--- src/rtl/pipeline_stall_controller.sv ---
// -----------------------------------------------------------------------------
// pipeline_stall_controller
//
// Central sequencing block for the 5-stage pipeline. Produces the per-stage
// write-enable / flush controls for PC, IF/ID, ID/EXE, EXE/MEM and MEM/WB.
// It resolves load-use hazards that forwarding cannot cover, squashes the
// fetched slot on taken branches/jumps, freezes the pipe while the data
// memory is busy (with a timeout into ERROR), handles a sticky halt request,
// and keeps saturating stall/flush performance counters.
//
// Ports:
//   clk, reset_n            clock (rising edge), async active-low reset
//   IFID_rs/rt/UsesRt       source operands of the instruction in ID
//   IDEXE_rd/MemRead        destination / load flag of the instruction in EXE
//   BranchTaken/JumpSignal  control-flow redirect resolved in ID
//   EXEMEM_MemRead/Write    data-memory access in MEM
//   MemReady                data memory completes the access this cycle
//   HaltReq                 single-cycle halt request pulse
//   PCWrite .. MEMWB_Flush  pipeline register controls (combinational)
//   Halted, MemError        terminal-state indicators (registered)
//   StallCycles, FlushCount saturating performance counters (registered)
// -----------------------------------------------------------------------------
module pipeline_stall_controller #(
    parameter int unsigned MEM_TIMEOUT = 16,
    parameter int unsigned CNT_W       = 16
) (
    input  logic             clk,
    input  logic             reset_n,
    input  logic [4:0]       IFID_rs,
    input  logic [4:0]       IFID_rt,
    input  logic             IFID_UsesRt,
    input  logic [4:0]       IDEXE_rd,
    input  logic             IDEXE_MemRead,
    input  logic             BranchTaken,
    input  logic             JumpSignal,
    input  logic             EXEMEM_MemRead,
    input  logic             EXEMEM_MemWrite,
    input  logic             MemReady,
    input  logic             HaltReq,
    output logic             PCWrite,
    output logic             IFID_Write,
    output logic             IFID_Flush,
    output logic             IDEXE_Write,
    output logic             IDEXE_Flush,
    output logic             EXEMEM_Write,
    output logic             MEMWB_Flush,
    output logic             Halted,
    output logic             MemError,
    output logic [CNT_W-1:0] StallCycles,
    output logic [CNT_W-1:0] FlushCount
);

    typedef enum logic [1:0] {
        ST_RUN      = 2'd0,
        ST_MEM_WAIT = 2'd1,
        ST_HALTED   = 2'd2,
        ST_ERROR    = 2'd3
    } state_t;

    // Wait counter wide enough for the largest legal timeout (65535).
    localparam int unsigned       WAIT_W    = 16;
    localparam logic [WAIT_W-1:0] WAIT_LAST = WAIT_W'(MEM_TIMEOUT - 1);

    // Saturating increment: holds at all-ones instead of wrapping.
    function automatic logic [CNT_W-1:0] sat_inc(input logic [CNT_W-1:0] val,
                                                  input logic             en);
        logic [CNT_W-1:0] res;
        if (en && (val != {CNT_W{1'b1}})) begin
            res = val + CNT_W'(1'b1);
        end else begin
            res = val;
        end
        return res;
    endfunction

    state_t            state_q,      state_d;
    logic [WAIT_W-1:0] wait_cnt_q,   wait_cnt_d;
    logic              halt_pend_q,  halt_pend_d;
    logic [CNT_W-1:0]  stall_cnt_q,  stall_cnt_d;
    logic [CNT_W-1:0]  flush_cnt_q,  flush_cnt_d;

    logic mem_busy_s;
    logic load_use_s;
    logic redirect_s;
    logic pc_write_s;
    logic ifid_write_s;
    logic ifid_flush_s;
    logic idexe_write_s;
    logic idexe_flush_s;
    logic exemem_write_s;
    logic memwb_flush_s;

    // Hazard terms; register 0 is never a real producer, so it cannot stall.
    assign mem_busy_s = (EXEMEM_MemRead | EXEMEM_MemWrite) & ~MemReady;
    assign load_use_s = IDEXE_MemRead & (IDEXE_rd != 5'd0) &
                        ((IFID_rs == IDEXE_rd) |
                         (IFID_UsesRt & (IFID_rt == IDEXE_rd)));
    assign redirect_s = BranchTaken | JumpSignal;

    // Next-state, stage controls, wait/halt bookkeeping and counter updates.
    always_comb begin
        state_d        = state_q;
        wait_cnt_d     = wait_cnt_q;
        halt_pend_d    = halt_pend_q;
        pc_write_s     = 1'b0;
        ifid_write_s   = 1'b0;
        ifid_flush_s   = 1'b0;
        idexe_write_s  = 1'b0;
        idexe_flush_s  = 1'b0;
        exemem_write_s = 1'b0;
        memwb_flush_s  = 1'b0;

        case (state_q)
            ST_RUN, ST_MEM_WAIT: begin
                halt_pend_d = halt_pend_q | HaltReq;
                if (mem_busy_s) begin
                    // Freeze everything upstream of MEM; bubble into WB.
                    memwb_flush_s = 1'b1;
                    wait_cnt_d    = wait_cnt_q + WAIT_W'(1'b1);
                    if (wait_cnt_q == WAIT_LAST) begin
                        state_d = ST_ERROR;
                    end else begin
                        state_d = ST_MEM_WAIT;
                    end
                end else begin
                    wait_cnt_d = {WAIT_W{1'b0}};
                    if (load_use_s) begin
                        // Hold PC and IF/ID, inject a bubble into EXE. Any
                        // redirect is re-evaluated once the load has moved on.
                        idexe_write_s  = 1'b1;
                        idexe_flush_s  = 1'b1;
                        exemem_write_s = 1'b1;
                    end else if (redirect_s) begin
                        pc_write_s     = 1'b1;
                        ifid_write_s   = 1'b1;
                        ifid_flush_s   = 1'b1;
                        idexe_write_s  = 1'b1;
                        exemem_write_s = 1'b1;
                    end else begin
                        pc_write_s     = 1'b1;
                        ifid_write_s   = 1'b1;
                        idexe_write_s  = 1'b1;
                        exemem_write_s = 1'b1;
                    end
                    // The current cycle still executes; the halt lands next.
                    if (halt_pend_q) begin
                        state_d     = ST_HALTED;
                        halt_pend_d = 1'b0;
                    end else begin
                        state_d = ST_RUN;
                    end
                end
            end
            ST_HALTED, ST_ERROR: begin
                state_d = state_q;
            end
            default: begin
                state_d = ST_ERROR;
            end
        endcase

        if ((state_q == ST_RUN) || (state_q == ST_MEM_WAIT)) begin
            stall_cnt_d = sat_inc(stall_cnt_q, ~pc_write_s);
        end else begin
            stall_cnt_d = stall_cnt_q;
        end
        flush_cnt_d = sat_inc(flush_cnt_q, ifid_flush_s);
    end

    // State, wait counter, pending halt and performance counter registers.
    always_ff @(posedge clk or negedge reset_n) begin
        if (!reset_n) begin
            state_q     <= ST_RUN;
            wait_cnt_q  <= {WAIT_W{1'b0}};
            halt_pend_q <= 1'b0;
            stall_cnt_q <= {CNT_W{1'b0}};
            flush_cnt_q <= {CNT_W{1'b0}};
        end else begin
            state_q     <= state_d;
            wait_cnt_q  <= wait_cnt_d;
            halt_pend_q <= halt_pend_d;
            stall_cnt_q <= stall_cnt_d;
            flush_cnt_q <= flush_cnt_d;
        end
    end

    // Controls are zero-latency; gating with reset_n keeps every enable and
    // flush low for the whole time reset is held, not just after a clock.
    assign PCWrite      = pc_write_s     & reset_n;
    assign IFID_Write   = ifid_write_s   & reset_n;
    assign IFID_Flush   = ifid_flush_s   & reset_n;
    assign IDEXE_Write  = idexe_write_s  & reset_n;
    assign IDEXE_Flush  = idexe_flush_s  & reset_n;
    assign EXEMEM_Write = exemem_write_s & reset_n;
    assign MEMWB_Flush  = memwb_flush_s  & reset_n;

    assign Halted      = (state_q == ST_HALTED);
    assign MemError    = (state_q == ST_ERROR);
    assign StallCycles = stall_cnt_q;
    assign FlushCount  = flush_cnt_q;

endmodule
--- config.mk ---
export PLATFORM = asap7
export DESIGN_NAME = pipeline_stall_controller
export DESIGN_NICKNAME = d
export VERILOG_FILES = /design/src/rtl/pipeline_stall_controller.sv
export SDC_FILE = /design/constraint.sdc
export NUM_CORES = 1
export LEC_CHECK = 0
export ABC_AREA = 1
export BUFFER_PORTS_ARGS = -buffer_cell BUFx2_ASAP7_75t_R
export CORE_MARGIN = 1
export CORE_UTILIZATION = 55
export CORNER = TC
export CTS_CLUSTER_SIZE = 24
export DETAILED_ROUTE_END_ITERATION = 6
export PLACE_DENSITY = 0.79
export SLEW_MARGIN = 20
export SYNTH_ARGS = -nofsm -noshare
export SYNTH_HDL_FRONTEND = slang
export SYNTH_SLANG_ARGS = --single-unit
--- constraint.sdc ---
# times in ps, capacitances in fF
create_clock -name clk -period 345 [get_ports clk]
set_input_delay 51.75 -clock clk [delete_from_list [all_inputs] [get_ports clk]]
set_output_delay 51.75 -clock clk [all_outputs]
set_load 1 [all_outputs]
==> parameters.txt, run 1 <==
Parameter                              Value

Global route
  Maximum number of pins on one net before global-route repair    52
  Fraction of M2 tracks used by global routing    17.70%
  Busiest layer in global routing    M2
  All-layer global routing usage    just over 8%
  M3 demand-to-capacity share in global routing    about 17%
  Total grt overflow    0
  M4 routing resource usage after global routing    under 10%
  Number of global-route vias before repair    3552
  Global-route wire length before repair    about 1600 µm

Yosys
  Number of distinct library cell variants in the gate-level netlist after synthesis    35
  Proportion of synthesized chip area in sequential cells    34.95%
  Top area cells in the synthesized netlist    DFFASRHQNx1_ASAP7_75t_R, XOR2x2_ASAP7_75t_R, OAI21x1_ASAP7_75t_R
  Synthesis Warnings    1
  Number of synthesized register bits    51
  Cell count after synthesis    approximately 380
  Share of synthesized flip-flops with an asynchronous set or reset    100.0%
  Cell area after technology mapping    about 55 µm²
  Cell taking the most area after synthesis    DFFASRHQNx1_ASAP7_75t_R
  Ys flop type    DFFASRHQNx1_ASAP7_75t_R
  Synthesized area per cell    roughly 0.14 µm²
  Share of the synthesized area in the top cell type    a little over a third

Routing
  Via Count    between 3000 and 4000
  Final Routed Wirelength    ~930 µm
  Count of nets left with antenna violations after detail routing    0
  Remaining DRCs    0
  Iteration-0 DRC count of the detailed router    96
  Post-detailed-route via-to-cell ratio    6.314
  Average detailed-routed wire length per instance    roughly 1.6 µm
  First-pass DRT Iterations    2

Placed design
  Port buffer count    65
  Routability-driven placement congestion ratio    roughly 0.54
  DPL Wire Length    713.8 µm
  Minimum setup slack after placement    24.66 ps

Run status
  Status    finished clean

STA
  Transition time at the pin with the least slew margin    about 160 ps
  Final period demand of the worst path    334.2 ps
  Total count of hold-check failures in the final report    0
  Unrepaired setup endpoints after global routing    no
  Minimum hold slack    roughly 16 ps
  Slew HR    50.08%
  Number of slew-limit violations in the final report    0
  Crit path setup slack, layout    between 10 and 15 ps
  Final setup TNS    0 ps
  Final Setup Violations    0
  Post-Route Skew    around 7.8 ps
  Maximum achievable frequency    2.992 GHz
  Share of the cycle needed by the critical path after routing    between 90% and 100%

CTS
  Clock tree sinks    between 50 and 60
  Num CTS Buffers    5
  Quantity of hold-fixing buffers added after cts    0
  Cells resized by post-CTS repair    0
  TritonCTS clock tree    built
  Maximum clock path buffer count    2
  Worst-Skew Late Latency    between 60 and 70 ps
  Maximum level of the CTS H-tree    2
  Clock transition at the registers of the reported paths    between 40 and 50 ps
  Number of buffers inserted by post-CTS setup repair    0
  Root buffer cell    BUFx2_ASAP7_75t_R

Floorplan
  Top Ports    66
  Standard-cell row count    36
  Height of the die    around 12 µm
  Placeable core region    slightly below 100 µm²
  Die Outline Area    roughly 140 µm²
  Die extent in x    roughly 12 µm
  Starting utilization of the core area    between 50% and 60%

Power
  Pleak    0.04776 µW
  Worst supply voltage drop on vdd    4.080 mV
  Total power divided by cell area    8588 nW/µm²

Worst setup path
  Data required time of the worst path    between 200 and 300 ps
  Critical path endpoint category    output port
  Endpoint arrival time on the critical path    282 ps
  Max FO, Critical Path    6
  Category of the critical setup timing path    register to output port
  Category of the worst setup path launch point    register

Worst hold path
  Min-delay worst type    input port to register

Layout
  Number of antenna cells inserted    0
  Net count reported at finish    between 500 and 600
  Layout overhead on the synthesized area    16.97%
  Most frequent cells in the layout    BUFx2_ASAP7_75t_R, INVx1_ASAP7_75t_R, DFFASRHQNx1_ASAP7_75t_R, TIEHIx1_ASAP7_75t_R, XOR2x2_ASAP7_75t_R
  Final design utilization    66.64%
  Number of inserted filler cells in the final layout    509
  Fraction of final layout cells sized beyond drive strength 1    a little over a third
  Most common library cell in the layout ignoring fill and taps    BUFx2_ASAP7_75t_R

Run
  MaxCap Viol Count    0
[final cells by class]
type / instances / area (µm²) / area share [%]
clock inverters: 2 / 0.1895 / 0.2929
repair buffers: 74 / 5.642 / 8.720
flip-flops and latches: 51 / 19.33 / 29.88
clock buffers: 6 / 0.5395 / 0.8337
well taps: 72 / 2.100 / 3.245
multi-input cells: 252 / 31.61 / 48.85
tie cells: 51 / 2.231 / 3.448
inverters: 66 / 3.062 / 4.732
[kinds of logic after synthesis]
group	after synthesis	share of synthesized area (%)
AOI/OAI and AO/OA	59	12.28
xor gates and xnor gates	34	9.858
buffers and inverters	78	7.828
DFF	51	34.95
other	1	0.07907
and+or+nand+nor	159	35.00
[power breakdown]
part / total, µW / switching, µW / leakage, µW / internal [µW]
registers: 228 / 43.9 / 0.00798 / 184
clock network: 87.3 / 59.3 / 0.000810 / 28.0
logic: 240 / 120 / 0.0390 / 121
[state kept, by name, summed over array words and instances, names as in the netlist]
| register | count |
|---|---|
| FlushCount | 16 |
| wait_cnt_q | 16 |
| StallCycles | 16 |
| halt_pend_q | 1 |
| state_q | 2 |
[metrics by stage]
step	area (µm²)	std cells	total power (µW)
global route	64.71	574	579.9
finish	64.71	574	555.7
floorplan	57.50	432	411.4
detailed placement	63.98	566	476.3
CTS	64.71	574	560.1
global placement	63.98	566	471.4
[per-layer routing]
layer / wire (µm) / share of wire [%]
M3: 471 / 51
M4: 76 / 8.2
M7: 0 / 0
M5: 42 / 4.5
M6: 0 / 0
M2: 335 / 36
[cells in the mapped netlist (2+ instances only)]
library cell and n:
AOI21x1_ASAP7_75t_R 8, NAND2x2_ASAP7_75t_R 22, INVx3_ASAP7_75t_R 3, OA211x2_ASAP7_75t_R 2
OA21x2_ASAP7_75t_R 3, INVx1_ASAP7_75t_R 57, OAI21x1_ASAP7_75t_R 31, BUFx3_ASAP7_75t_R 4
NOR3x2_ASAP7_75t_R 4, INVx2_ASAP7_75t_R 6, AND4x1_ASAP7_75t_R 3, NAND2x1_ASAP7_75t_R 31
NOR2x1_ASAP7_75t_R 28, AO22x1_ASAP7_75t_R 3, NOR3x1_ASAP7_75t_R 6, NAND3x2_ASAP7_75t_R 5
OAI22x1_ASAP7_75t_R 2, AO32x1_ASAP7_75t_R 3, NOR2x2_ASAP7_75t_R 7, BUFx6f_ASAP7_75t_R 2
AO21x1_ASAP7_75t_R 6, AND2x2_ASAP7_75t_R 10, AND3x1_ASAP7_75t_R 14, DFFASRHQNx1_ASAP7_75t_R 51
XOR2x2_ASAP7_75t_R 33, BUFx2_ASAP7_75t_R 5, OR3x1_ASAP7_75t_R 9, NAND3x1_ASAP7_75t_R 17
[worst paths after layout]
| check | slack [ps] | end | startpoint | cells after the start |
|---|---|---|---|---|
| setup / recovery | 11 | IFID_Flush | state_q[1] | 7 |
| hold / removal | 16 | halt_pend_q | HaltReq | 3 |
| setup reg to reg | 18 | StallCycles[8] | StallCycles[1] | 9 |
| hold reg to reg | 54 | FlushCount[15] | FlushCount[15] | 1 |
| max in group asynchronous | 273 | FlushCount[2] | reset_n | 2 |
| min in group asynchronous | 32 | StallCycles[12] | reset_n | 2 |
[critical path: stages, from the launching register on]
cell                     delay (ps)
DFFASRHQNx1_ASAP7_75t_R          79
INVx3_ASAP7_75t_R                16
NOR2x2_ASAP7_75t_R               25
AND2x2_ASAP7_75t_R               32
INVx1_ASAP7_75t_R                11
NOR2x1_ASAP7_75t_R               15
AND2x2_ASAP7_75t_R               25
BUFx2_ASAP7_75t_R                19
No activity file was read; power rests on OpenSTA's default activity.
==> inputs of run 2 (changes only) <==
clock period = 370 ps   (was 345 ps; I/O delays follow)
==> parameters.txt, run 2 (same netlist as run 1, synthesis figures left out) <==
Parameter                              Value

Global route
  Maximum number of pins on one net before global-route repair    52
  Total grt overflow    0
  Number of global-route vias before repair    between 3000 and 4000
  All-layer global routing usage    8.098%
  Global-route wire length before repair    approximately 1600 µm

Layout
  Sequential standard cell area    19.33 µm²
  Final design utilization    about 67%
  Number of inserted filler cells in the final layout    about 530
  Most common library cell in the layout ignoring fill and taps    BUFx2_ASAP7_75t_R
  Most frequent cells in the layout    BUFx2_ASAP7_75t_R, INVx1_ASAP7_75t_R, DFFASRHQNx1_ASAP7_75t_R, TIEHIx1_ASAP7_75t_R, XOR2x2_ASAP7_75t_R
  Final non-filler cell total    between 500 and 600
  Layout overhead on the synthesized area    16.97%
  Number of antenna cells inserted    0
  Fraction of final layout cells sized beyond drive strength 1    between 30% and 40%
  Combined area of the multi-input logic cells    about 32 µm²
  Net count reported at finish    526

CTS
  Clock tree sinks    between 50 and 60
  Clock transition at the registers of the reported paths    53 ps
  Maximum clock path buffer count    2
  Num CTS Buffers    5
  Cells resized by post-CTS repair    0
  Root buffer cell    BUFx2_ASAP7_75t_R
  Maximum level of the CTS H-tree    2
  Worst-Skew Late Latency    ~60 ps
  Quantity of hold-fixing buffers added after cts    0
  TritonCTS clock tree    built

Power
  Gate power share    between 40% and 50%
  Sw Share    a little over 40%
  Total power divided by cell area    roughly 7800 nW/µm²
  P_int    299.0 µW
  NetSw    roughly 210 µW
  Worst supply voltage drop on vdd    between 3 and 4 mV
  Pleak    around 0.047 µW
  Reg power frac    42.6%
  Portion of total power attributed to the clock network    approximately 15%

Worst setup path
  Endpoint arrival time on the critical path    300 ps
  Data required time of the worst path    between 300 and 400 ps
  Critical path endpoint category    output port
  Category of the worst setup path launch point    register
  Category of the critical setup timing path    register to output port
  Worst reg2reg setup slack    between 30 and 40 ps
  Length in cells of the worst reg-to-reg path    8
  Max FO, Critical Path    9

Routing
  M3 wire length    ~470 µm
  Iteration-0 DRC count of the detailed router    slightly above 60
  Via Count    between 3000 and 4000
  Post-detailed-route via-to-cell ratio    just over 6
  Final Routed Wirelength    between 900 and 1000 µm
  M4 Routed Length    73 µm
  Count of nets left with antenna violations after detail routing    0
  Remaining DRCs    0
  First-pass DRT Iterations    3
  Wire length the detailed router placed on M2    ~340 µm
  Average detailed-routed wire length per instance    about 1.6 µm

Placed design
  Minimum setup slack after placement    between 30 and 40 ps
  Port buffer count    65
  DPL Wire Length    726.9 µm
  Routability-driven placement congestion ratio    roughly 0.56
  DP Cell Count    between 500 and 600

STA
  Crit path setup slack, layout    roughly 15 ps
  Final Setup Violations    0
  Unrepaired setup endpoints after global routing    no
  Final setup TNS    0 ps
  Slew HR    47.57%
  Total count of hold-check failures in the final report    0
  Post-Route Skew    approximately 7.6 ps
  Final period demand of the worst path    about 360 ps
  Maximum achievable frequency    2.815 GHz
  Share of the cycle needed by the critical path after routing    between 90% and 100%
  Number of slew-limit violations in the final report    0
  Transition time at the pin with the least slew margin    ~170 ps

Run status
  Status    finished clean

Run
  MaxCap Viol Count    0

Floorplan
  Starting utilization of the core area    between 50% and 60%
  Die extent in x    12.03 µm
  Die Outline Area    between 100 and 150 µm²
  Top Ports    66
  Placeable core region    97.10 µm²
  Height of the die    12.03 µm
  Standard-cell row count    36

Worst hold path
  Min-delay worst type    input port to register
  Cell count of the worst hold path    3
run 2: changes by cell type in the layout (fill, tap and decap cells not counted):
cell	delta
BUFx3_ASAP7_75t_R	+2
BUFx6f_ASAP7_75t_R	-2
BUFx8_ASAP7_75t_R	-1
CKINVDCx5p33_ASAP7_75t_R	+1
INVx4_ASAP7_75t_R	+1
INVx6_ASAP7_75t_R	-1
run 2: worst paths after layout:
kind                                   endpoint            from
worst min register to register   FlushCount[15]  FlushCount[15]
worst max-delay path                 IFID_Flush      state_q[1]
worst max register to register  StallCycles[14]  StallCycles[4]
min in group asynchronous        StallCycles[0]         reset_n
max in group asynchronous         wait_cnt_q[4]         reset_n
worst min-delay path                halt_pend_q         HaltReq
run 2: worst max-delay path, stage by stage (launching register included):
cell and delay (ps):
DFFASRHQNx1_ASAP7_75t_R 79, INVx3_ASAP7_75t_R 25, NOR2x2_ASAP7_75t_R 28, AND2x2_ASAP7_75t_R 34, INVx1_ASAP7_75t_R 13, NOR2x1_ASAP7_75t_R 15
AND2x2_ASAP7_75t_R 25, BUFx2_ASAP7_75t_R 19
run 2: per-layer routing:
layer	GRT usage, %	vias to the layer above	part of all wire [%]
M1	-	1385	-
M2	17.73	1911	37
M3	16.82	192	51
M4	2.172	45	7.9
M5	2.806	0	4.7
M6	0	0	0
M7	0	-	0
run 2: area by class of cell:
cell class / instances / share of cell area, %
multi-input combinational: 252 / 48.85
sequential: 51 / 29.88
timing repair buffer: 74 / 8.540
inverter: 66 / 4.732
tie: 51 / 3.448
tap: 72 / 3.245
clock inverter: 3 / 0.7436
clock buffer: 5 / 0.5633
run 2: power by group through the flow:
stage | clock network, µW | registers (µW) | logic, µW
after global placement | 0 | 220 | 213
after global routing | 81.8 | 220 | 226
after CTS | 77.6 | 216 | 217
after detailed placement | 0 | 222 | 216
after floorplan | 0 | 214 | 169
final | 76.2 | 216 | 215
run 2: through the flow:
stage	power (µW)	hold WS [ps]	instance area, µm²
6_report	506.8	18.56	64.71
5_1_grt	528.0	12.70	64.71
4_1_cts	510.7	16.89	64.53
3_5_place_dp	437.5	56.67	63.69
3_3_place_gp	433.4	55.83	63.69
2_1_floorplan	383.6	34.34	57.50
run 2: what timing repair did:
| item | CTS | global route |
|---|---|---|
| setup buffers | 0 | 2 |
| endpoints found under the setup margin | 0 | 1 |
| endpoints found under the hold margin | 0 | 0 |
==> inputs of run 3 (changes only) <==
SETUP_SLACK_MARGIN = 5.0   (was unset)
SLEW_MARGIN = 10   (was 20)
clock period = 337 ps   (was 370 ps; I/O delays follow)
==> parameters.txt, run 3 (same netlist as run 1, synthesis figures left out) <==
Parameter                              Value

Power
  Sw Share    between 30% and 40%
  Pleak    0.04882 µW
  Reg power frac    40.6%
  Worst supply voltage drop on vdd    roughly 4.6 mV
  NetSw    about 230 µW
  Gate power share    43.7%
  Portion of total power attributed to the clock network    between 10% and 20%
  P_int    around 340 µW
  Total power divided by cell area    around 9000 nW/µm²

Routing
  Iteration-0 DRC count of the detailed router    121
  First-pass DRT Iterations    3
  Average detailed-routed wire length per instance    1.622 µm
  Post-detailed-route via-to-cell ratio    ~6.1
  Remaining DRCs    0
  Final Routed Wirelength    approximately 940 µm
  Count of nets left with antenna violations after detail routing    0
  Via Count    between 3000 and 4000

Floorplan
  Starting utilization of the core area    between 50% and 60%
  Standard-cell row count    36
  Placeable core region    slightly below 100 µm²
  Die Outline Area    about 140 µm²
  Die extent in x    12.03 µm
  Top Ports    between 60 and 70
  Height of the die    12.03 µm

STA
  Maximum achievable frequency    roughly 3.1 GHz
  Transition time at the pin with the least slew margin    approximately 160 ps
  Slew HR    slightly above 50%
  Unrepaired setup endpoints after global routing    no
  Number of slew-limit violations in the final report    0
  Final period demand of the worst path    between 300 and 400 ps
  Final Setup Violations    0
  Total count of hold-check failures in the final report    0
  Final setup TNS    0 ps
  Post-Route Skew    about 7.9 ps
  Share of the cycle needed by the critical path after routing    a little over nine tenths

Layout
  Final standard cell area without fillers    ~65 µm²
  Number of antenna cells inserted    0
  Net count reported at finish    531
  Layout overhead on the synthesized area    17.87%
  Fraction of final layout cells sized beyond drive strength 1    36.69%
  Most common library cell in the layout ignoring fill and taps    BUFx2_ASAP7_75t_R
  Number of inserted filler cells in the final layout    512
  Most frequent cells in the layout    BUFx2_ASAP7_75t_R, INVx1_ASAP7_75t_R, DFFASRHQNx1_ASAP7_75t_R, TIEHIx1_ASAP7_75t_R, XOR2x2_ASAP7_75t_R

Global route
  All-layer global routing usage    under 10%
  Total grt overflow    0
  Maximum number of pins on one net before global-route repair    52
  Number of global-route vias before repair    3533
  Global-route wire length before repair    1600 µm

Run
  MaxCap Viol Count    0

Worst setup path
  Endpoint arrival time on the critical path    ~270 ps
  Critical path endpoint category    output port
  Category of the worst setup path launch point    register
  Max FO, Critical Path    5
  Category of the critical setup timing path    register to output port
  Data required time of the worst path    between 200 and 300 ps

CTS
  Root buffer cell    BUFx2_ASAP7_75t_R
  Maximum level of the CTS H-tree    2
  Num CTS Buffers    5
  Worst-Skew Late Latency    61 ps
  TritonCTS clock tree    built
  Clock tree sinks    just over 50
  Clock transition at the registers of the reported paths    about 52 ps
  Quantity of hold-fixing buffers added after cts    0
  Maximum clock path buffer count    2

Placed design
  Routability-driven placement congestion ratio    around 0.54
  DPL Wire Length    between 700 and 800 µm
  Cell area after placement    64.15 µm²
  Port buffer count    65

Run status
  Status    finished clean

Worst hold path
  Min-delay worst type    input port to register
-- run 3: cell count changes in the layout (fill, tap and decap cells not counted), sizes merged --
cell / previous run / this run
CKINVDC: 1 / 0
BUF: 79 / 85
-- run 3: metal layers --
| metal | wire (µm) | global-route usage [%] | part of all wire (%) | vias to the layer above |
|---|---|---|---|---|
| M6 | 0 | 0 | 0 | 0 |
| M5 | 39 | 2.553 | 4.2 | 0 |
| M3 | 498 | 17.61 | 53 | 178 |
| M7 | 0 | 0 | 0 | - |
| M2 | 329 | 17.63 | 35 | 1914 |
| M4 | 71 | 2.226 | 7.6 | 45 |
| M1 | - | - | - | 1393 |
-- run 3: cell type report --
| type | count | area (µm²) | area share, % |
|---|---|---|---|
| clock inverters | 2 | 0.1895 | 0.2907 |
| multi-input cells | 252 | 31.67 | 48.57 |
| flip-flops and latches | 51 | 19.33 | 29.65 |
| tie cells | 51 | 2.231 | 3.421 |
| inverters | 66 | 3.062 | 4.696 |
| well taps | 72 | 2.100 | 3.220 |
| clock buffers | 6 | 0.5395 | 0.8274 |
| repair buffers | 79 | 6.080 | 9.325 |
-- run 3: worst max-delay path: stages, from the launching register on --
cell and delay, ps:
DFFASRHQNx1_ASAP7_75t_R 80, INVx3_ASAP7_75t_R 17, NOR2x2_ASAP7_75t_R 17, AND2x4_ASAP7_75t_R 24, INVx1_ASAP7_75t_R 10, NOR2x1_ASAP7_75t_R 15
AND2x2_ASAP7_75t_R 25, BUFx2_ASAP7_75t_R 19
-- run 3: repair_timing --
| action | CTS | global route |
|---|---|---|
| endpoints found under the setup margin | 1 | 1 |
| resized for setup | 1 | 0 |
| pin swaps | 1 | 0 |
| setup buffers | 0 | 3 |
-- run 3: worst paths after layout --
check,from,slack (ps),endpoint,depth (start not counted)
max in group asynchronous,reset_n,262,FlushCount[12],2
min in group asynchronous,reset_n,29,wait_cnt_q[13],2
worst min-delay path,HaltReq,17,halt_pend_q,3
worst max register to register,StallCycles[4],25,StallCycles[7],9
worst max-delay path,state_q[1],17,IFID_Flush,7
worst min register to register,FlushCount[15],54,FlushCount[15],1
-- run 3: power groups by stage --
stage	registers [µW]	clock network (µW)	logic, µW
5_1_grt	235	96.7	264
4_1_cts	232	90.9	252
3_5_place_dp	237	0	251
3_3_place_gp	236	0	247
2_1_floorplan	235	0	186
6_report	231	89.7	249
-- run 3: per-stage QoR --
| step | utilization (%) | setup slack [ps] | hold WS [ps] | total power [µW] | std cells |
|---|---|---|---|---|---|
| after floorplan | - | 37.20 | 29.39 | 421.1 | 432 |
| after global placement | 66.07 | 33.31 | 56.00 | 483.2 | 568 |
| after detailed placement | 66.07 | 30.17 | 56.08 | 488.4 | 568 |
| after CTS | 66.88 | 7.315 | 16.20 | 574.5 | 576 |
| after global routing | 67.15 | 4.743 | 13.86 | 595.3 | 579 |
| final | 67.15 | 16.67 | 16.86 | 570.2 | 579 |
